**src/rtl/serial_rx_fifo_pkg.sv**
```systemverilog
// ----------------------------------------------------------------------------
// serial_rx_fifo_pkg
// Shared defaults for the serial receive path (byte width, FIFO geometry,
// clock/baud defaults common to serial_rx/serial_tx) and the occupancy-update
// encoding used by the receive FIFO control.
// ----------------------------------------------------------------------------
package serial_rx_fifo_pkg;

    localparam int unsigned SRF_DATA_WIDTH  = 8;
    localparam int unsigned SRF_DEPTH_LOG2  = 4;
    localparam int unsigned SRF_ALMOST_FULL = 12;
    localparam int unsigned SRF_CLK_FREQ    = 50_000_000;
    localparam int unsigned SRF_BAUD_RATE   = 115_200;

    // How the occupancy counter moves in a given cycle.
    typedef enum logic [1:0] {
        CNT_HOLD = 2'd0,
        CNT_INC  = 2'd1,
        CNT_DEC  = 2'd2
    } cnt_op_e;

endpackage

```
**src/rtl/serial_rx_fifo_if.sv**
```systemverilog
// ----------------------------------------------------------------------------
// serial_rx_fifo_if
// Byte stream into and out of the receive FIFO.
//   i_wr / i_data  : one-cycle write strobe and byte from serial_rx
//   o_valid/o_data : head-of-FIFO byte presented to the consumer
//   i_rd           : consumer pop
// Modports: master = producer/consumer side, slave = FIFO side.
// ----------------------------------------------------------------------------
interface serial_rx_fifo_if #(
    parameter int unsigned DATA_WIDTH = serial_rx_fifo_pkg::SRF_DATA_WIDTH
);
    logic                  i_wr;
    logic [DATA_WIDTH-1:0] i_data;
    logic                  o_valid;
    logic [DATA_WIDTH-1:0] o_data;
    logic                  i_rd;

    modport master (
        output i_wr,
        output i_data,
        output i_rd,
        input  o_valid,
        input  o_data
    );

    modport slave (
        input  i_wr,
        input  i_data,
        input  i_rd,
        output o_valid,
        output o_data
    );
endinterface

```
**src/rtl/serial_rx_fifo_ram.sv**
```systemverilog
// ----------------------------------------------------------------------------
// fifo_ram
// DEPTH x DATA_WIDTH storage: one synchronous write port, one asynchronous
// read port (maps onto distributed/LUT RAM). Contents are not reset.
//   i_clk   : clock
//   i_we    : write enable
//   i_waddr : write address
//   i_wdata : write data
//   i_raddr : read address
//   o_rdata : read data (combinational from i_raddr)
// ----------------------------------------------------------------------------
module fifo_ram
    import serial_rx_fifo_pkg::*;
#(
    parameter int unsigned DATA_WIDTH = SRF_DATA_WIDTH,
    parameter int unsigned ADDR_WIDTH = SRF_DEPTH_LOG2
) (
    input  logic                  i_clk,
    input  logic                  i_we,
    input  logic [ADDR_WIDTH-1:0] i_waddr,
    input  logic [DATA_WIDTH-1:0] i_wdata,
    input  logic [ADDR_WIDTH-1:0] i_raddr,
    output logic [DATA_WIDTH-1:0] o_rdata
);
    logic [DATA_WIDTH-1:0] r_mem [0:(1 << ADDR_WIDTH)-1];

    always_ff @(posedge i_clk) begin
        if (i_we) begin
            r_mem[i_waddr] <= i_wdata;
        end
    end

    assign o_rdata = r_mem[i_raddr];
endmodule

```
**src/rtl/serial_rx_fifo.sv**
```systemverilog
// ----------------------------------------------------------------------------
// serial_rx_fifo
// Receive buffer behind serial_rx. Never stalls its input: bytes arriving
// while full are dropped and flagged by a sticky overrun. Flow control (RTS)
// is raised early at ALMOST_FULL so in-flight bytes still fit.
//   i_clk          : clock
//   i_rst_n        : synchronous reset, active-low (discards buffered bytes)
//   io_bus         : write strobe in, valid/data/rd consumer handshake
//   o_count        : occupancy 0..2**DEPTH_LOG2
//   o_full         : count == depth
//   o_almost_full  : count >= ALMOST_FULL
//   o_rts_n        : 0 = sender may transmit, 1 = hold off
//   o_overrun      : sticky, a byte was dropped on full
//   i_clr_overrun  : pulse to clear o_overrun (a simultaneous drop wins)
// ----------------------------------------------------------------------------
module serial_rx_fifo
    import serial_rx_fifo_pkg::*;
#(
    parameter int unsigned DATA_WIDTH  = SRF_DATA_WIDTH,
    parameter int unsigned DEPTH_LOG2  = SRF_DEPTH_LOG2,
    parameter int unsigned ALMOST_FULL = SRF_ALMOST_FULL
) (
    input  logic                  i_clk,
    input  logic                  i_rst_n,
    serial_rx_fifo_if.slave       io_bus,
    output logic [DEPTH_LOG2:0]   o_count,
    output logic                  o_full,
    output logic                  o_almost_full,
    output logic                  o_rts_n,
    output logic                  o_overrun,
    input  logic                  i_clr_overrun
);
    localparam int unsigned CW    = DEPTH_LOG2 + 1;
    localparam int unsigned DEPTH = 1 << DEPTH_LOG2;
    localparam logic [CW-1:0] C_DEPTH = CW'(DEPTH);
    localparam logic [CW-1:0] C_AF    = CW'(ALMOST_FULL);

    logic [DEPTH_LOG2-1:0] r_wr_ptr;
    logic [DEPTH_LOG2-1:0] r_rd_ptr;
    logic [CW-1:0]         r_count;
    logic                  r_valid;
    logic                  r_full;
    logic                  r_almost_full;
    logic                  r_rts_n;
    logic                  r_overrun;

    logic                  w_rd_ok;
    logic                  w_wr_ok;
    logic                  w_drop;
    cnt_op_e               w_op;
    logic [CW-1:0]         w_count_nx;

    // A write into a full FIFO is still accepted when the same cycle pops the
    // head, so the slot it frees is reused immediately.
    always_comb begin
        w_rd_ok = io_bus.i_rd && r_valid;
        w_wr_ok = io_bus.i_wr && (!r_full || w_rd_ok);
        w_drop  = io_bus.i_wr && !w_wr_ok;

        w_op = CNT_HOLD;
        if (w_wr_ok && !w_rd_ok) begin
            w_op = CNT_INC;
        end else if (w_rd_ok && !w_wr_ok) begin
            w_op = CNT_DEC;
        end

        case (w_op)
            CNT_INC: w_count_nx = r_count + CW'(1);
            CNT_DEC: w_count_nx = r_count - CW'(1);
            default: w_count_nx = r_count;
        endcase
    end

    // Flags are registered from the next count so they change on the same
    // edge as o_count rather than one cycle behind it.
    always_ff @(posedge i_clk) begin
        if (!i_rst_n) begin
            r_wr_ptr      <= '0;
            r_rd_ptr      <= '0;
            r_count       <= '0;
            r_valid       <= 1'b0;
            r_full        <= 1'b0;
            r_almost_full <= 1'b0;
            r_rts_n       <= 1'b0;
            r_overrun     <= 1'b0;
        end else begin
            if (w_wr_ok) begin
                r_wr_ptr <= r_wr_ptr + DEPTH_LOG2'(1);
            end
            if (w_rd_ok) begin
                r_rd_ptr <= r_rd_ptr + DEPTH_LOG2'(1);
            end
            r_count       <= w_count_nx;
            r_valid       <= (w_count_nx != '0);
            r_full        <= (w_count_nx == C_DEPTH);
            r_almost_full <= (w_count_nx >= C_AF);
            r_rts_n       <= (w_count_nx >= C_AF);
            if (w_drop) begin
                r_overrun <= 1'b1;
            end else if (i_clr_overrun) begin
                r_overrun <= 1'b0;
            end
        end
    end

    fifo_ram #(
        .DATA_WIDTH (DATA_WIDTH),
        .ADDR_WIDTH (DEPTH_LOG2)
    ) u_ram (
        .i_clk   (i_clk),
        .i_we    (w_wr_ok),
        .i_waddr (r_wr_ptr),
        .i_wdata (io_bus.i_data),
        .i_raddr (r_rd_ptr),
        .o_rdata (io_bus.o_data)
    );

    assign io_bus.o_valid = r_valid;
    assign o_count        = r_count;
    assign o_full         = r_full;
    assign o_almost_full  = r_almost_full;
    assign o_rts_n        = r_rts_n;
    assign o_overrun      = r_overrun;
endmodule

```
**src/flat_wrapper.sv**
```systemverilog
// flat-port wrapper written by rule: the top's interface ports become plain ports
module serial_rx_fifo_flat import serial_rx_fifo_pkg::*;
#(
    parameter int unsigned DATA_WIDTH  = SRF_DATA_WIDTH,
    parameter int unsigned DEPTH_LOG2  = SRF_DEPTH_LOG2,
    parameter int unsigned ALMOST_FULL = SRF_ALMOST_FULL
)
  (i_clk, i_rst_n, o_count, o_full, o_almost_full, o_rts_n, o_overrun, i_clr_overrun, io_bus_i_wr, io_bus_i_data, io_bus_i_rd, io_bus_o_valid, io_bus_o_data);
  serial_rx_fifo_if #(.DATA_WIDTH(DATA_WIDTH)) io_bus_i ();
  input  logic i_clk;
  input  logic i_rst_n;
  output logic [DEPTH_LOG2:0] o_count;
  output logic o_full;
  output logic o_almost_full;
  output logic o_rts_n;
  output logic o_overrun;
  input  logic i_clr_overrun;
  input wire logic [$bits(io_bus_i.i_wr)-1:0] io_bus_i_wr;
  input wire logic [$bits(io_bus_i.i_data)-1:0] io_bus_i_data;
  input wire logic [$bits(io_bus_i.i_rd)-1:0] io_bus_i_rd;
  output wire logic [$bits(io_bus_i.o_valid)-1:0] io_bus_o_valid;
  output wire logic [$bits(io_bus_i.o_data)-1:0] io_bus_o_data;
  assign io_bus_i.i_wr = io_bus_i_wr;
  assign io_bus_i.i_data = io_bus_i_data;
  assign io_bus_i.i_rd = io_bus_i_rd;
  assign io_bus_o_valid = io_bus_i.o_valid;
  assign io_bus_o_data = io_bus_i.o_data;
  serial_rx_fifo #(.DATA_WIDTH(DATA_WIDTH), .DEPTH_LOG2(DEPTH_LOG2), .ALMOST_FULL(ALMOST_FULL)) u_core (.i_clk(i_clk), .i_rst_n(i_rst_n), .io_bus(io_bus_i), .o_count(o_count), .o_full(o_full), .o_almost_full(o_almost_full), .o_rts_n(o_rts_n), .o_overrun(o_overrun), .i_clr_overrun(i_clr_overrun));
endmodule
```
**config.mk**
```make
export PLATFORM = asap7
export DESIGN_NAME = serial_rx_fifo_flat
export DESIGN_NICKNAME = d
export VERILOG_FILES = /design/src/rtl/serial_rx_fifo_pkg.sv /design/src/rtl/serial_rx_fifo_if.sv /design/src/rtl/serial_rx_fifo_ram.sv /design/src/rtl/serial_rx_fifo.sv /design/src/flat_wrapper.sv
export SDC_FILE = /design/constraint.sdc
export NUM_CORES = 1
export LEC_CHECK = 0
export ABC_AREA = 1
export ABC_CLOCK_PERIOD_IN_PS = 290
export BUFFER_PORTS_ARGS = -buffer_cell BUFx2_ASAP7_75t_R
export CAP_MARGIN = 15
export CORE_MARGIN = 1.2
export CORE_UTILIZATION = 35
export CORNER = TC
export DETAILED_ROUTE_END_ITERATION = 6
export PLACE_DENSITY_LB_ADDON = 0.08
export SKIP_LAST_GASP = 1
export SLEW_MARGIN = 10
export SYNTH_ARGS = -nofsm -noshare
export SYNTH_HDL_FRONTEND = slang
export SYNTH_HIERARCHICAL = 1
export SYNTH_MINIMUM_KEEP_SIZE = 0
export SYNTH_SLANG_ARGS = --single-unit
export TNS_END_PERCENT = 100
```
**constraint.sdc**
```tcl
# times in ps, capacitances in fF
create_clock -name i_clk -period 290 [get_ports i_clk]
set_clock_uncertainty 5 [all_clocks]
set_input_delay 14.5 -clock i_clk [delete_from_list [all_inputs] [get_ports i_clk]]
set_output_delay 14.5 -clock i_clk [all_outputs]
set_load 5 [all_outputs]
```
**asap7_excerpts/config.mk**
```make
# Some lines of asap7/config.mk
# The design's config.mk overrides what is set with ?=.
export DONT_USE_CELLS          = *x1p*_ASAP7* *xp*_ASAP7*
export DONT_USE_CELLS          += SDF* ICG*
export PLACE_DENSITY ?= 0.60
export MIN_ROUTING_LAYER       ?= M2
export MIN_CLK_ROUTING_LAYER   ?= M4
export MAX_ROUTING_LAYER       ?= M7
```
**asap7_excerpts/tech.lef**
```lef
# Some lines of asap7/lef/asap7_tech_1x_201209.lef
LAYER M1
  TYPE ROUTING ;
  DIRECTION VERTICAL ;
  PITCH 0.036 ;
  WIDTH 0.018 ;
END M1
LAYER M2
  TYPE ROUTING ;
  DIRECTION HORIZONTAL ;
  WIDTH 0.018 ;
  PITCH 0.045 0.036 ;
END M2
LAYER M3
  TYPE ROUTING ;
  DIRECTION VERTICAL ;
  PITCH 0.036 ;
  WIDTH 0.018 ;
END M3
LAYER M4
  TYPE ROUTING ;
  DIRECTION HORIZONTAL ;
  PITCH 0.048 ;
  WIDTH 0.024 ;
END M4
LAYER M5
  TYPE ROUTING ;
  DIRECTION VERTICAL ;
  PITCH 0.048 ;
  WIDTH 0.024 ;
END M5
LAYER M6
  TYPE ROUTING ;
  DIRECTION HORIZONTAL ;
  PITCH 0.064 ;
  WIDTH 0.032 ;
END M6
LAYER M7
  TYPE ROUTING ;
  DIRECTION VERTICAL ;
  PITCH 0.064 ;
  WIDTH 0.032 ;
  TYPE ROUTING ;
  DIRECTION VERTICAL ;
END M7
# Some lines of asap7/lef/asap7sc7p5t_28_R_1x_220121a.lef
SITE asap7sc7p5t
  CLASS CORE ;
  SIZE 0.054 BY 0.270 ;
END asap7sc7p5t
```
**asap7_excerpts/setRC.tcl**
```tcl
# Some lines of asap7/setRC.tcl
# Resistance in kohm and capacitance in fF, per um of wire. Final timing uses extracted values instead.
set_layer_rc -layer M2 -resistance 4.62311E-02 -capacitance 1.84542E-01
set_layer_rc -layer M3 -resistance 3.63251E-02 -capacitance 1.53955E-01
set_layer_rc -layer M4 -resistance 2.03083E-02 -capacitance 1.89434E-01
set_layer_rc -layer M5 -resistance 1.93005E-02 -capacitance 1.71593E-01
set_layer_rc -layer M6 -resistance 1.18619E-02 -capacitance 1.76146E-01
set_layer_rc -layer M7 -resistance 1.25311E-02 -capacitance 1.47030E-01
set_wire_rc -signal -resistance 3.23151E-02 -capacitance 1.73323E-01
set_wire_rc -clock -resistance 5.13971E-02 -capacitance 1.44549E-01
```
**asap7_excerpts/cells.lib**
```liberty
/* An excerpt, not the whole library; the values are those that the flow read. Cells: for some kinds
   of gate, the type with the most instances after synthesis (run 1). It also covers part of the
   worst setup path after layout (run 1). Some of that path's arcs have their delay table, in full.
   Units and nominal conditions, the same in each file, are given once. Other cells, attributes and
   tables are omitted. */
/* asap7/lib/NLDM/asap7sc7p5t_AO_RVT_TT_nldm_211120.lib.gz */
library (asap7sc7p5t_AO_RVT_TT_nldm_211120) {
  delay_model : table_lookup;
  capacitive_load_unit (1,ff);
  leakage_power_unit : "1pW";
  time_unit : "1ps";
  voltage_unit : "1V";
  input_threshold_pct_fall : 50;
  input_threshold_pct_rise : 50;
  nom_temperature : 25;
  nom_voltage : 0.7;
  output_threshold_pct_fall : 50;
  output_threshold_pct_rise : 50;
  slew_lower_threshold_pct_fall : 10;
  slew_lower_threshold_pct_rise : 10;
  slew_upper_threshold_pct_fall : 90;
  slew_upper_threshold_pct_rise : 90;
  operating_conditions (PVT_0P7V_25C) {
    process : 1;
    temperature : 25;
    voltage : 0.7;
  }
  cell (AOI21x1_ASAP7_75t_R) {
    area : 0.11664;
    leakage_power () {
      value : 126.959;
    }
    pin (Y) {
      direction : output;
      function : "(!A1 * !B) + (!A2 * !B)";
    }
    pin (A1) {
      direction : input;
      capacitance : 1.11252;
    }
    pin (A2) {
      direction : input;
      capacitance : 0.963289;
    }
    pin (B) {
      direction : input;
      capacitance : 1.13437;
    }
  }
}
/* asap7/lib/NLDM/asap7sc7p5t_INVBUF_RVT_TT_nldm_220122.lib.gz */
library (asap7sc7p5t_INVBUF_RVT_TT_nldm_211120) {
  lu_table_template (delay_template_7x7_x1) {
    variable_1 : input_net_transition;
    variable_2 : total_output_net_capacitance;
  }
  cell (INVx2_ASAP7_75t_R) {
    area : 0.05832;
    pin (Y) {
      direction : output;
      function : "!A";
      timing () {
        related_pin : "A";
        timing_sense : negative_unate;
        timing_type : combinational;
        cell_fall (delay_template_7x7_x1) {
          index_1 ("5, 10, 20, 40, 80, 160, 320");
          index_2 ("1.44, 2.88, 5.76, 11.52, 23.04, 46.08, 92.16");
          values ( \
            "5.72438, 8.12161, 12.8499, 22.1735, 40.862, 78.2716, 153.012", \
            "7.30973, 9.83937, 14.5092, 23.8839, 42.5137, 79.938, 154.639", \
            "9.59509, 12.9774, 18.1067, 27.4291, 46.1422, 83.5147, 158.124", \
            "12.5998, 17.2747, 24.2315, 34.7631, 53.3924, 90.5851, 165.239", \
            "16.4394, 22.9061, 32.6405, 46.77, 67.9027, 104.956, 179.416", \
            "21.1929, 30.1373, 43.4081, 62.7872, 91.71, 134.283, 208.809", \
            "26.7563, 38.9331, 57.5861, 84.5454, 124.127, 182.486, 267.653" \
          );
        }
      }
    }
    pin (A) {
      direction : input;
      capacitance : 1.19281;
    }
  }
}
/* asap7/lib/NLDM/asap7sc7p5t_OA_RVT_TT_nldm_211120.lib.gz */
library (asap7sc7p5t_OA_RVT_TT_nldm_211120) {
  lu_table_template (delay_template_7x7_x1) {
    variable_1 : input_net_transition;
    variable_2 : total_output_net_capacitance;
  }
  cell (OA21x2_ASAP7_75t_R) {
    area : 0.10206;
    leakage_power () {
      value : 177.822;
    }
    pin (Y) {
      direction : output;
      function : "(A1 * B) + (A2 * B)";
    }
    pin (A1) {
      direction : input;
      capacitance : 0.554684;
    }
    pin (A2) {
      direction : input;
      capacitance : 0.584891;
    }
    pin (B) {
      direction : input;
      capacitance : 0.572654;
    }
  }
  cell (OAI21x1_ASAP7_75t_R) {
    area : 0.11664;
    pin (Y) {
      direction : output;
      function : "(!A1 * !A2) + (!B)";
      timing () {
        related_pin : "A2";
        timing_sense : negative_unate;
        timing_type : combinational;
        cell_rise (delay_template_7x7_x1) {
          index_1 ("5, 10, 20, 40, 80, 160, 320");
          index_2 ("0.72, 1.44, 2.88, 5.76, 11.52, 23.04, 46.08");
          values ( \
            "10.3322, 13.1683, 18.7966, 29.9517, 52.2451, 96.7766, 185.788", \
            "11.6909, 14.5349, 20.1832, 31.3675, 53.6559, 98.1501, 187.188", \
            "14.1583, 17.2087, 22.8561, 34.0502, 56.3046, 100.952, 189.98", \
            "17.7709, 21.4119, 27.9083, 39.3948, 61.8334, 106.403, 195.057", \
            "22.9054, 27.3503, 35.5232, 49.1045, 72.5953, 117.166, 206.036", \
            "29.9966, 36.0839, 46.4939, 63.1631, 91.4179, 138.746, 228.205", \
            "40.5997, 48.6266, 61.9226, 83.4973, 119.041, 175.968, 270.975" \
          );
        }
      }
    }
    pin (A1) {
      direction : input;
      capacitance : 1.1124;
    }
    pin (A2) {
      direction : input;
      capacitance : 0.952497;
    }
    pin (B) {
      direction : input;
      capacitance : 1.25069;
    }
  }
}
/* asap7/lib/NLDM/asap7sc7p5t_SEQ_RVT_TT_nldm_220123.lib */
library (asap7sc7p5t_SEQ_RVT_TT_nldm_220123) {
  lu_table_template (delay_template_7x7) {
    variable_1 : input_net_transition;
    variable_2 : total_output_net_capacitance;
  }
  cell (DFFHQNx1_ASAP7_75t_R) {
    area : 0.2916;
    leakage_power () {
      value : 229.737;
    }
    pin (QN) {
      direction : output;
      function : "IQN";
      timing () {
        related_pin : "CLK";
        timing_sense : non_unate;
        timing_type : rising_edge;
        cell_rise (delay_template_7x7) {
          index_1 ("5, 10, 20, 40, 80, 160, 320");
          index_2 ("0.72, 1.44, 2.88, 5.76, 11.52, 23.04, 46.08");
          values ( \
            "46.8856, 51.7585, 59.6949, 73.0025, 96.6372, 142.289, 233.065", \
            "48.6113, 53.4897, 61.4278, 74.7336, 98.3684, 144.016, 234.801", \
            "51.8696, 56.7494, 64.6866, 77.9935, 101.628, 147.28, 238.056", \
            "57.2704, 62.1524, 70.0953, 83.3979, 107.046, 152.682, 243.462", \
            "64.7174, 69.5804, 77.5282, 90.8352, 114.478, 160.117, 250.894", \
            "74.8327, 79.7006, 87.6505, 100.964, 124.6, 170.263, 261.046", \
            "88.0252, 92.9301, 100.866, 114.184, 137.832, 183.475, 274.383" \
          );
        }
      }
    }
    pin (CLK) {
      direction : input;
      capacitance : 0.474736;
    }
    pin (D) {
      direction : input;
      capacitance : 0.558822;
    }
    ff (IQN,IQNN) {
      clocked_on : "CLK";
      next_state : "!D";
    }
  }
}
/* asap7/lib/NLDM/asap7sc7p5t_SIMPLE_RVT_TT_nldm_211120.lib.gz */
library (asap7sc7p5t_SIMPLE_RVT_TT_nldm_211120) {
  cell (NAND2x1_ASAP7_75t_R) {
    area : 0.08748;
    leakage_power () {
      value : 91.2355;
    }
    pin (Y) {
      direction : output;
      function : "(!A) + (!B)";
    }
    pin (A) {
      direction : input;
      capacitance : 0.990183;
    }
    pin (B) {
      direction : input;
      capacitance : 0.990331;
    }
  }
}
```
# Word-level counts from Yosys, hierarchy flattened
# Memories as Yosys holds them, arrays and structs flattened. A register that Yosys moved wholly into a read port is not among the register bits.
# Index checks and enable logic that the tools add are counted.
# classes
n_eq_ne	3
reduce_logical	11
addsub	4
muxes	9
n_lt_le_gt_ge	1
# op_table
op	n
case mux 5 bit (2 select lines)	1
adder 4 x 1 -> 4 bit (second input constant)	2
2-to-1 mux 4 bit	2
adder 5 x 1 -> 5 bit (second input constant)	1
== test 5 bit (second input constant)	1
greater-or-equal comparator 5 x 4 -> 1 bit (second input constant)	1
logical AND 1 bit	5
nonzero test 5 bit	1
subtractor 5 x 1 -> 5 bit (second input constant)	1
2-to-1 mux 1 bit	4
2-to-1 mux 2 bit	2
zero test 1 bit	3
== test 2 x 1 -> 1 bit (second input constant)	1
== test 2 bit (second input constant)	1
nonzero test 2 bit	1
logical OR 1 bit	1
# totals
out_inout_bits	18
ff_bits	17
wordCells	36
n_memories	1
ramBits	128
# memory_table
memory	depth	word_bits	read_ports	rd_clocked_by_memory_dff	wr	line	source
u_core.u_ram.r_mem	16	8	1	1	1	serial_rx_fifo_ram.sv:25	logic [DATA_WIDTH-1:0] r_mem [0:(1 << ADDR_WIDTH)-1];

# Depth between registers and ports, before layout
# Gate-level depths: netlist (run 1).
# depth
word_depth	10
ltp_mapped	10

# By module
# The synthesis (run 1) kept the hierarchy.
# by_module_without_submodules
mod	n_inst	seq_area_each_um2	area_each_um2	cells_per_inst
fifo_ram	1	37.325	94.026	699
serial_rx_fifo	1	4.957	14.565	121

# Worst setup path before layout (run 1)
# Ideal clock, no wire load.
# synth_timing
kind	register to register
start	reg u_core.r_valid, in the netlist u_core/io_bus.o_valid
end	mem u_core/u_ram/r_mem[15][5] (netlist name)
n_path_buf	1
setup_ps	18.0
setup_slack_ps	-50.2
stages_incl_launch_ff	10
arrival_ps	317.3
required_time_ps	267.0
path_cell_list	DFFHQNx1 INVx3 NAND2x1 AO21x1 INVx1 AND3x4 NAND2x1 BUFx4f NAND2x1 OA21x2
# synth_via
elab_chain_len	5
# synth_rtl
element	line	source
from (decl)	serial_rx_fifo.sv:41	logic r_valid;
from (signal assigned)	serial_rx_fifo.sv:94	r_valid <= (w_count_nx != '0);
logical AND 1 bit	serial_rx_fifo.sv:56	w_rd_ok = io_bus.i_rd && r_valid;
logical OR 1 bit	serial_rx_fifo.sv:57	w_wr_ok = io_bus.i_wr && (!r_full || w_rd_ok);
logical AND 1 bit	serial_rx_fifo.sv:57	
named net u_core.w_wr_ok	serial_rx_fifo.sv:48	logic w_wr_ok;
2-to-1 mux 1 bit	serial_rx_fifo_ram.sv:28	if (i_we) begin
2-to-1 mux 1 bit (implied by the code)	serial_rx_fifo_ram.sv:29	r_mem[i_waddr] <= i_wdata;
to (decl)	serial_rx_fifo_ram.sv:25	
# The timed path passes the listed nets, and every way through them passes these cells.

# Cells and area after synthesis (run 1), for the excerpt's cell types
# synth_cell_usage
cell	n	area_um2
NAND2x1	185	16.184
DFFHQNx1	145	42.282
OA21x2	120	12.247
AOI21x1	95	11.081
OAI21x1	40	4.666
INVx2	10	0.583
types not in the excerpt (24)	225	21.549
all cells	820	108.592

# Worst setup path after layout (run 1), arc by arc
# Extracted parasitics: loads include the wires, and delays are computed at the effective capacitance, not at the whole load.
# layout_path_start
kind	register to output
launch_clock_arrival_ps	85.0
# layout_arcs
cell	pins	edges	input_wire_delay_ps	input_slew_ps	output_load_fF	cell_delay_ps
DFFHQNx1	CLK->QN	rise->rise	0.0	15.4	1.86	57.5
INVx2	A->Y	rise->fall	0.1	28.6	5.54	19.7
INVx3	A->Y	fall->rise	1.1	25.8	6.13	19.3
BUFx16f	A->Y	rise->rise	0.3	24.1	35.30	28.8
NOR2x1	B->Y	rise->fall	6.5	36.9	1.01	16.3
OAI21x1	A2->Y	fall->rise	0.1	17.1	1.18	15.3
AOI21x1	A1->Y	rise->fall	0.1	27.1	2.93	21.2
NAND2x1	A->Y	fall->rise	0.9	43.2	1.69	27.2
NAND2x1	A->Y	rise->fall	0.3	28.7	0.99	12.8
BUFx3	A->Y	fall->fall	0.1	12.1	5.25	24.0
# layout_path_end
arrival_ps	337.4
required_time_ps	270.5
setup_slack_ps	-66.9

==> summary.txt, run 1 <==
Place
  • GP Congestion: 0.521
  • Setup WS pre-CTS: -3.99 ps
  • Placed Area: 111 sq um
  • I/O Buffers: 30
  • Detailed-placement wirelength estimate: 1520 microns
  • Placed cell count: 942

Floorplan
  • # IOs: 31
  • Starting density of the core: 35.8%
  • Core Footprint: 303 sq um
  • Die Wd: 20.0 microns
  • Die area: 401 sq um
  • Number of cell rows: 64
  • Die Height: 20.0 microns

Critical path
  • Worst Path Max Fanout: 31
  • CP Data Arrival Time: 337 ps
  • Critical path class: reg2out
  • FF-to-FF Start: u_core/io_bus.o_valid$_SDFF_PN0_
  • Max incr delay on CP: 58 ps
  • Slowest stage cell, crit path: DFFHQNx1
  • Crit-path cells: INVx2 -> INVx3 -> BUFx16f -> NOR2x1 -> OAI21x1 -> AOI21x1 -> NAND2x1 -> NAND2x1 -> BUFx3
  • Worst Setup SP: u_core/r_rd_ptr[0]$_SDFFE_PN0P_
  • Most Frequent Cell on Critical Path: NAND2x1
  • Crit path to: io_bus_o_data[2]
  • Reg2reg end: u_core/u_ram/r_mem[0][2]$_DFFE_PP_
  • R2R cell count: 8
  • Crit path launch type: flip-flop
  • CP Capture Type: output port
  • Req. time, crit path: 271 ps
  • Reg-to-reg slack, setup: -6 ps

GRT
  • GRT M3 Usage: 15.1%
  • M4 Usage GRT: 1.53%
  • Largest net degree at the start of global routing: 32
  • GR Layer Usage M2: 18.2%
  • Global route hottest layer: M2
  • Global-route congestion overflow total: 0
  • First-pass GRT wire length: 3750 microns
  • Number of global-route vias before repair: 6629
  • Total GRT Usage: 7.60%

Final layout
  • Number of diodes: 0
  • Fin area: 124 sq um
  • Final Util: 41.0%
  • Share of cells above drive strength 1: 36.0%
  • Nets: 914
  • Finished Layout Cells: 1041
  • Area growth, synth to finish: 14.5%

Power and ir drop
  • Pwr Density: 16800 mW/mm^2
  • Sw Pwr: 648 uW
  • Internal power: 1.44 mW
  • Seq pwr share: 37.7%
  • Gate power share: 28.2%
  • Power, Total: 2.09 mW
  • Clock share of power: 34.1%
  • Switching part of the total power: 31.0%
  • Highest ir drop seen on vdd: 3.86 mV
  • P_leak: 122 nW

Route
  • Routed wire per std cell: 2.60 microns
  • Wire length on M3: 1340 microns
  • DRC Markers: 0
  • Post-route ant nets: 0
  • DRT iter0 DRCs: 112
  • DRT Pass-1 Iters: 3
  • Routed WL: 2710 microns
  • M4 WL: 132 microns
  • DRT M2 WL: 1180 microns
  • Vias per cell: 7.11
  • Via count of the routed design: 7402

Clocking
  • CTS sink cnt: 145
  • CTS tree: done
  • TritonCTS Buffers: 17
  • Root Buffer: BUFx4
  • Clock transition at path regs: 16 ps
  • Clock buffer depth: 2
  • H-tree depth: 4
  • Worst-Skew Late Latency: 86 ps

Flow run
  • Max_cap viols: 0

Logic synthesis
  • Largest area contributor in the netlist: DFFHQNx1
  • Sequential-to-total area share from yosys stat: 38.9%
  • Synth unique cells: 30
  • Number of synthesis warnings: 34
  • FF+latch count, synth: 145
  • Area contributors post-synth: DFFHQNx1, NAND2x1, OA21x2
  • Syn nets: 834
  • Post-Syn Area: 109 sq um
  • Top-area cell type share of the netlist area: 38.9%
  • Avg Inst Size Synth: 0.132 sq um
  • Cells after synthesis: 820

Timing
  • Worst-margin pin slew: 122 ps
  • Fmax: 2.80 GHz
  • Final Setup Violations: 25
  • Final slew viol count: 0
  • RSZ-0062 raised after global routing: yes
  • Final hold vios: 0
  • Period utilization: 123%
  • Tmin final: 357 ps
  • Rel. slew slack: 62.0%
  • Setup WS post-layout: -66.9 ps

Hold path
  • Hold crit path type: in2reg

Run status
  • Failing checks: setup timing
  • Status: finished with violations
[placed cells by master, fill, tap and decap left out, types with 2 or more instances in the layout]
cell type,n
NAND2x1,190
DFFHQNx1,144
OA21x2,120
AOI21x1,95
BUFx2,66
OAI21x1,40
INVx1,31
AO21x1,31
NOR2x1,27
BUFx3,24
NAND2x2,22
BUFx10,21
AND2x2,20
AND3x1,16
INVx2,11
BUFx6f,8
INVx3,7
BUFx24,4
NOR2x2,4
AND3x4,4
OR3x1,3
NAND3x1,3
INVx5,2
XOR2x2,2
AOI211x1,2
AND2x4,2
BUFx12f,2
[registers in the layout, indices dropped and copies added, names as in the netlist]
| name | flops |
|---|---|
| u_core/io_bus.o_valid | 1 |
| u_core/o_count | 5 |
| u_core/o_full | 1 |
| u_core/o_overrun | 1 |
| u_core/o_rts_n | 1 |
| u_core/r_rd_ptr | 4 |
| u_core/r_wr_ptr | 4 |
| u_core/u_ram/r_mem | 128 |
[Yosys cell counts (all sizes together)]
library cell,number
AOI211,2
OA31,1
NOR2,31
NAND3,3
AO21,32
OR2,1
OA21,120
OR3,3
AND2,22
XOR2,2
BUF,53
AOI21,95
OAI21,40
FA,1
NAND2,201
DFFHQN,145
INV,46
NOR3,2
AND3,20
[area by class of cell]
class,count,area (sq um)
clock buffer,26,6.14
clock inverter,6,0.496
fill,1491,179
inverter,46,2.30
multi-input combinational,588,60.3
sequential,145,42.3
tap,128,3.73
timing repair buffer,102,9.04
[power by group through the flow]
| stage | logic (mW) | clock network (mW) | registers (mW) |
|---|---|---|---|
| finish | 0.590 | 0.712 | 0.786 |
| global route | 0.620 | 0.738 | 0.790 |
| CTS | 0.579 | 0.719 | 0.786 |
| detailed placement | 0.558 | 0 | 0.806 |
| global placement | 0.557 | 0 | 0.807 |
| floorplan | 0.478 | 0 | 0.801 |
[worst min path at each step]
stage                     start                            endpoint  cells past startpoint
2_1_floorplan           i_rst_n    u_core/io_bus.o_valid$_SDFF_PN0_                      2
3_3_place_gp      i_clr_overrun       u_core/o_overrun$_SDFFE_PN0P_                      3
3_5_place_dp      i_clr_overrun       u_core/o_overrun$_SDFFE_PN0P_                      3
4_1_cts             io_bus_i_wr       u_core/o_overrun$_SDFFE_PN0P_                      5
5_1_grt        io_bus_i_data[1]  u_core/u_ram/r_mem[8][1]$_DFFE_PP_                      4
6_report       io_bus_i_data[1]  u_core/u_ram/r_mem[8][1]$_DFFE_PP_                      4
[through the flow]
step	TNS, ps	hold WS (ps)
after floorplan	-289	14.5
final	-506	8.77
after global placement	-9.34	43.0
after global routing	-994	5.60
after CTS	-531	4.78
after detailed placement	-23.0	42.9
[layer usage]
layer	share of wire [%]	vias to the layer above
M1	-	2863
M2	44	4205
M3	49	287
M4	4.9	47
M5	2.0	0
M6	0	0
M7	0	-
[worst max-delay path: cells and delay by family, from the launching register on]
kind	cells	cell delay [ps]
buf+inv	4	92
flops	1	58
simple gates	3	56
compound gates	2	36
[kinds of logic (layout without fill, tap and decap cells)]
logic type | after synthesis | in the layout | synth area share [%]
AOI/OAI and AO/OA | 290 | 290 | 28.9
and+or+nand+nor | 283 | 295 | 24.8
adders and majority gates | 1 | 1 | 0.188
buffers and inverters | 99 | 180 | 6.94
xor gates and xnor gates | 2 | 2 | 0.295
DFF | 145 | 145 | 38.9
[repair_timing]
action / 4_1_cts / 5_1_grt
hold buffers: 43 / 0
pin swaps: 3 / 28
hold endpoints to repair: 143 / 0
gates resized for setup: 8 / 18
setup buffers: 1 / 10
endpoints found under the setup margin: 19 / 63
cloned: 2 / 11
Note: power is estimated with default switching activity, not from simulation.
==> inputs of run 2 (changes only) <==
Settings changed: CORE_UTILIZATION 35 to 56, RECOVER_POWER set to 25.
==> summary.txt, run 2 (synthesis gave the netlist of run 1 again) <==
Critical path
  • CP Data Arrival Time: 346 ps
  • Req. time, crit path: 271 ps
  • Crit path launch type: flip-flop
  • R2R cell count: 8
  • Worst Path Max Fanout: 31
  • CP Capture Type: output port
  • Critical path class: reg2out

Route
  • Routed wire per std cell: 2.32 microns
  • Wire length on M3: 1220 microns
  • DRT M2 WL: 912 microns
  • Routed WL: 2370 microns
  • DRC Markers: 0
  • Via count of the routed design: 7474
  • M4 WL: 201 microns
  • Vias per cell: 7.31
  • DRT Pass-1 Iters: 4
  • Post-route ant nets: 0
  • DRT iter0 DRCs: 108

Hold path
  • Hold Path Depth: 5
  • Hold crit path type: in2reg

Run status
  • Status: finished with violations
  • Failing checks: setup timing

Timing
  • Tmin final: 366 ps
  • RSZ-0062 raised after global routing: yes
  • Fmax: 2.73 GHz
  • Worst-margin pin slew: 121 ps
  • Period utilization: 126%
  • Final slew viol count: 0
  • Hold slack: 5.69 ps
  • Final Setup Violations: 98
  • Setup WS post-layout: -75.9 ps
  • Final hold vios: 0
  • Rel. slew slack: 62.2%

GRT
  • First-pass GRT wire length: 3490 microns
  • Number of global-route vias before repair: 6789
  • Largest net degree at the start of global routing: 33
  • Global-route congestion overflow total: 0
  • Total GRT Usage: 10.5%

Final layout
  • Nets: 922
  • Area growth, synth to finish: 13.7%
  • Number of diodes: 0
  • Commonest non-fill, non-tap cells in the layout: NAND2x1, DFFHQNx1, OA21x2
  • Finished Layout Cells: 1023
  • Largest register FFs: 128
  • Largest Register: u_core/u_ram/r_mem
  • Commonest non-fill, non-tap cell in the layout: NAND2x1
  • Share of cells above drive strength 1: 36.6%

Floorplan
  • Die Height: 16.3 microns
  • Core Footprint: 191 sq um
  • Starting density of the core: 56.8%
  • Die Wd: 16.3 microns
  • Number of cell rows: 51
  • # IOs: 31
  • Die area: 267 sq um

Place
  • Detailed-placement wirelength estimate: 1350 microns
  • I/O Buffers: 30
  • GP Congestion: 0.527
  • Placed cell count: 915

Power and ir drop
  • Highest ir drop seen on vdd: 5.45 mV
  • P_leak: 122 nW
  • Pwr Density: 16100 mW/mm^2

Clocking
  • Root Buffer: BUFx4
  • Clock buffer depth: 2
  • H-tree depth: 4
  • TritonCTS Buffers: 17
  • CTS sink cnt: 145
  • Clock transition at path regs: 15 ps
  • CTS tree: done
  • Worst-Skew Late Latency: 84 ps

Flow run
  • Max_cap viols: 0
==> run 2: cell count changes in the layout (fill, tap and decap cells not counted), moves of 3 or more <==
cell / previous run / this run
BUFx3: 24 / 31
BUFx24: 4 / 0
BUFx12f: 2 / 5
BUFx4f: 1 / 4
INVx6: 0 / 3
NAND2x1: 190 / 187
==> run 2: per-stage QoR <==
step | total power, mW | area [sq um] | setup TNS [ps] | setup WS (ps) | util, %
4_1_cts | 1.98 | 122 | -443 | -58.6 | 63.6
6_report | 1.99 | 123 | -821 | -75.9 | 64.6
3_3_place_gp | 1.35 | 111 | -135 | -10.9 | 57.8
5_1_grt | 2.04 | 123 | -1716 | -73.1 | 64.6
2_1_floorplan | 1.28 | 109 | -289 | -20.1 | -
3_5_place_dp | 1.36 | 111 | -247 | -13.6 | 57.8
==> run 2: repair_timing <==
action / 4_1_cts / 5_1_grt
gates cloned: 9 / 9
setup buffers: 10 / 7
pin swaps: 15 / 19
hold buffers: 40 / 1
setup endpoints to repair: 46 / 70
endpoints found under the hold margin: 143 / 1
gates resized for setup: 29 / 10
==> run 2: area by class of cell <==
class	instances	area (sq um)
flip-flops and latches	145	42.3
well taps	102	2.97
multi-input cells	587	60.3
inverters	46	2.30
clock buffers	26	4.68
clock inverters	6	0.481
repair inverters	2	0.204
repair buffers	109	10.2
fillers	1002	67.6
==> run 2: report_power, final <==
part | total [mW] | internal, mW | switching, mW
combinational | 0.630 | 0.282 | 0.348
sequential | 0.786 | 0.727 | 0.0587
clock | 0.569 | 0.332 | 0.237
==> run 2: final timing paths <==
kind                                            start                             endpoint  slack [ps]
hold reg to reg   u_core/u_ram/r_mem[10][4]$_DFFE_PP_  u_core/u_ram/r_mem[10][4]$_DFFE_PP_          61
setup / recovery      u_core/r_rd_ptr[0]$_SDFFE_PN0P_                     io_bus_o_data[6]         -76
setup reg to reg     u_core/io_bus.o_valid$_SDFF_PN0_  u_core/u_ram/r_mem[15][0]$_DFFE_PP_         -10
hold / removal                                i_rst_n         u_core/o_count[2]$_SDFF_PN0_           6
==> run 2: routing by layer <==
metal / share of wire (%) / up-vias / global-route usage [%]
M7: 0 / - / 0
M6: 0 / 0 / 0
M5: 1.5 / 0 / 2.32
M4: 8.5 / 34 / 2.08
M3: 51 / 378 / 22.3
M2: 38 / 4184 / 23.8
M1: - / 2878 / -
==> run 2: worst max-delay path, stage by stage, from the launching register on <==
cell and delay [ps]:
DFFHQNx1 62, INVx3 24, BUFx16f 31, NAND2x1 30, AOI21x1 17, OAI21x1 15
NAND2x1 14, NAND2x1 16, BUFx3 25
==> inputs of run 3 (changes only) <==
Settings changed: CELL_PAD_IN_SITES_DETAIL_PLACEMENT set to 1, CELL_PAD_IN_SITES_GLOBAL_PLACEMENT set to 1, CORE_UTILIZATION 56 to 45.
==> summary.txt, run 3 (synthesis gave the netlist of run 1 again) <==
GRT
  • Total GRT Usage: 9.49%
  • Global-route congestion overflow total: 0
  • Largest net degree at the start of global routing: 47
  • Number of global-route vias before repair: 6978
  • First-pass GRT wire length: 3830 microns

Final layout
  • Largest register FFs: 128
  • Finished Layout Cells: 1029
  • Area growth, synth to finish: 15.6%
  • Commonest non-fill, non-tap cells in the layout: NAND2x1, DFFHQNx1, OA21x2
  • Nets: 921
  • Largest Register: u_core/u_ram/r_mem
  • Commonest non-fill, non-tap cell in the layout: NAND2x1
  • Fill cells: 1573
  • Number of diodes: 0
  • Share of cells above drive strength 1: 35.7%

Critical path
  • CP Capture Type: output port
  • Crit path buf inv count: 3
  • Crit-path cells: INVx3 -> BUFx16f -> NOR2x1 -> OAI21x1 -> AOI21x1 -> NAND2x1 -> NAND2x1 -> BUFx3
  • CP Depth: 8
  • Crit path launch type: flip-flop
  • R2R cell count: 9
  • Max incr delay on CP: 60 ps
  • Reg-to-reg slack, setup: -13 ps
  • Reg2reg end: u_core/u_ram/r_mem[7][3]$_DFFE_PP_
  • FF-to-FF Start: u_core/io_bus.o_valid$_SDFF_PN0_
  • Critical path class: reg2out
  • Worst Path Max Fanout: 23
  • Req. time, crit path: 271 ps
  • Most Frequent Cell on Critical Path: NAND2x1
  • CP delay by family, top: buffers and inverters
  • Slowest stage cell, crit path: DFFHQNx1
  • CP Data Arrival Time: 335 ps
  • Worst Setup SP: u_core/r_rd_ptr[0]$_SDFFE_PN0P_
  • Crit path to: io_bus_o_data[1]

Power and ir drop
  • Highest ir drop seen on vdd: 4.68 mV
  • P_leak: 126 nW
  • Clock share of power: 34.6%
  • Gate power share: 28.7%
  • Sw Pwr: 647 uW
  • Power, Total: 2.15 mW
  • Seq pwr share: 36.6%
  • Pwr Density: 17100 mW/mm^2
  • Internal power: 1.50 mW
  • Switching part of the total power: 30.1%

Floorplan
  • Number of cell rows: 56
  • Die area: 322 sq um
  • Starting density of the core: 46.5%
  • # IOs: 31
  • Core Footprint: 234 sq um
  • Die Wd: 17.9 microns
  • Die Height: 17.9 microns

Run status
  • Failing checks: setup timing
  • Status: finished with violations

Clocking
  • H-tree depth: 4
  • CTS tree: done
  • CTS sink cnt: 145
  • Worst-Skew Late Latency: 84 ps
  • Root Buffer: BUFx4
  • Clock buffer depth: 2
  • Clock transition at path regs: 16 ps
  • TritonCTS Buffers: 17

Timing
  • Setup WS post-layout: -64.6 ps
  • Final slew viol count: 0
  • Period utilization: 122%
  • Final hold vios: 0
  • Fmax: 2.82 GHz
  • Worst-margin pin slew: 123 ps
  • Final Setup Violations: 120
  • Setup TNS: -1144 ps
  • Rel. slew slack: 61.6%
  • Hold slack: 6.33 ps
  • Tmin final: 355 ps
  • RSZ-0062 raised after global routing: yes

Route
  • M4 WL: 170 microns
  • Post-route ant nets: 0
  • DRC Markers: 0
  • DRT iter0 DRCs: 72
  • Vias per cell: 7.36
  • DRT M2 WL: 1170 microns
  • DRT Pass-1 Iters: 3
  • Routed wire per std cell: 2.71 microns
  • Via count of the routed design: 7577
  • Wire length on M3: 1390 microns
  • Routed WL: 2790 microns

Place
  • GP Congestion: 0.540
  • I/O Buffers: 30
  • Placed cell count: 927
  • Detailed-placement wirelength estimate: 1540 microns

Flow run
  • Max_cap viols: 0

Hold path
  • Hold crit path type: in2reg
[run 3: stage by stage]
step	setup WS (ps)	util, %	instance area, sq um
after CTS	-60.1	52.3	122
final	-64.6	53.7	125
after floorplan	-20.1	-	109
after detailed placement	-6.25	47.6	111
after global routing	-76.3	53.7	125
after global placement	-3.05	47.6	111
[run 3: worst reg2reg max path, stage delays in order (launching register included)]
cell and delay [ps]:
DFFHQNx2 63, INVx1 26, NAND2x2 12, AO21x1 31, INVx3 20, AND3x4 44, NAND2x2 22, BUFx3 29
NAND2x1 14, OA21x2 23
[run 3: metal layers]
| metal | share of wire, % | global-route usage, % |
|---|---|---|
| M7 | 0 | 0 |
| M6 | 0 | 0 |
| M5 | 1.9 | 2.09 |
| M4 | 6.1 | 1.72 |
| M3 | 50 | 19.8 |
| M2 | 42 | 22.2 |
[run 3: cell type report]
cell class,instances,area [sq um],area share [%]
multi-input cells,592,60.7,48.3
flip-flops and latches,145,42.3,33.7
repair buffers,105,10.0,8.01
clock buffers,28,6.84,5.45
well taps,112,3.27,2.60
inverters,46,2.32,1.85
clock inverters,1,0.0729,0.0581
[run 3: how the worst min path moves through the flow]
stage | slack [ps] | to | start | cells past startpoint
after floorplan | 15 | u_core/io_bus.o_valid$_SDFF_PN0_ | i_rst_n | 2
after global placement | 43 | u_core/o_overrun$_SDFFE_PN0P_ | i_clr_overrun | 3
after detailed placement | 43 | u_core/o_overrun$_SDFFE_PN0P_ | i_clr_overrun | 3
after CTS | 3 | u_core/o_count[2]$_SDFF_PN0_ | i_rst_n | 5
after global routing | 5 | u_core/o_count[2]$_SDFF_PN0_ | i_rst_n | 5
final | 6 | u_core/o_count[2]$_SDFF_PN0_ | i_rst_n | 5
[run 3: power groups by stage]
| stage | Sequential (mW) | Clock, mW | Combinational (mW) |
|---|---|---|---|
| floorplan | 0.801 | 0 | 0.478 |
| global placement | 0.806 | 0 | 0.550 |
| detailed placement | 0.808 | 0 | 0.556 |
| CTS | 0.789 | 0.748 | 0.589 |
| global route | 0.791 | 0.768 | 0.646 |
| finish | 0.787 | 0.744 | 0.618 |
[run 3: what timing repair did]
item,CTS,global route
cloned,3,20
endpoints found under the setup margin,27,97
gates resized for setup,17,16
setup buffers,2,8
hold buffers,40,0
pin swaps,5,34
endpoints found under the hold margin,143,0
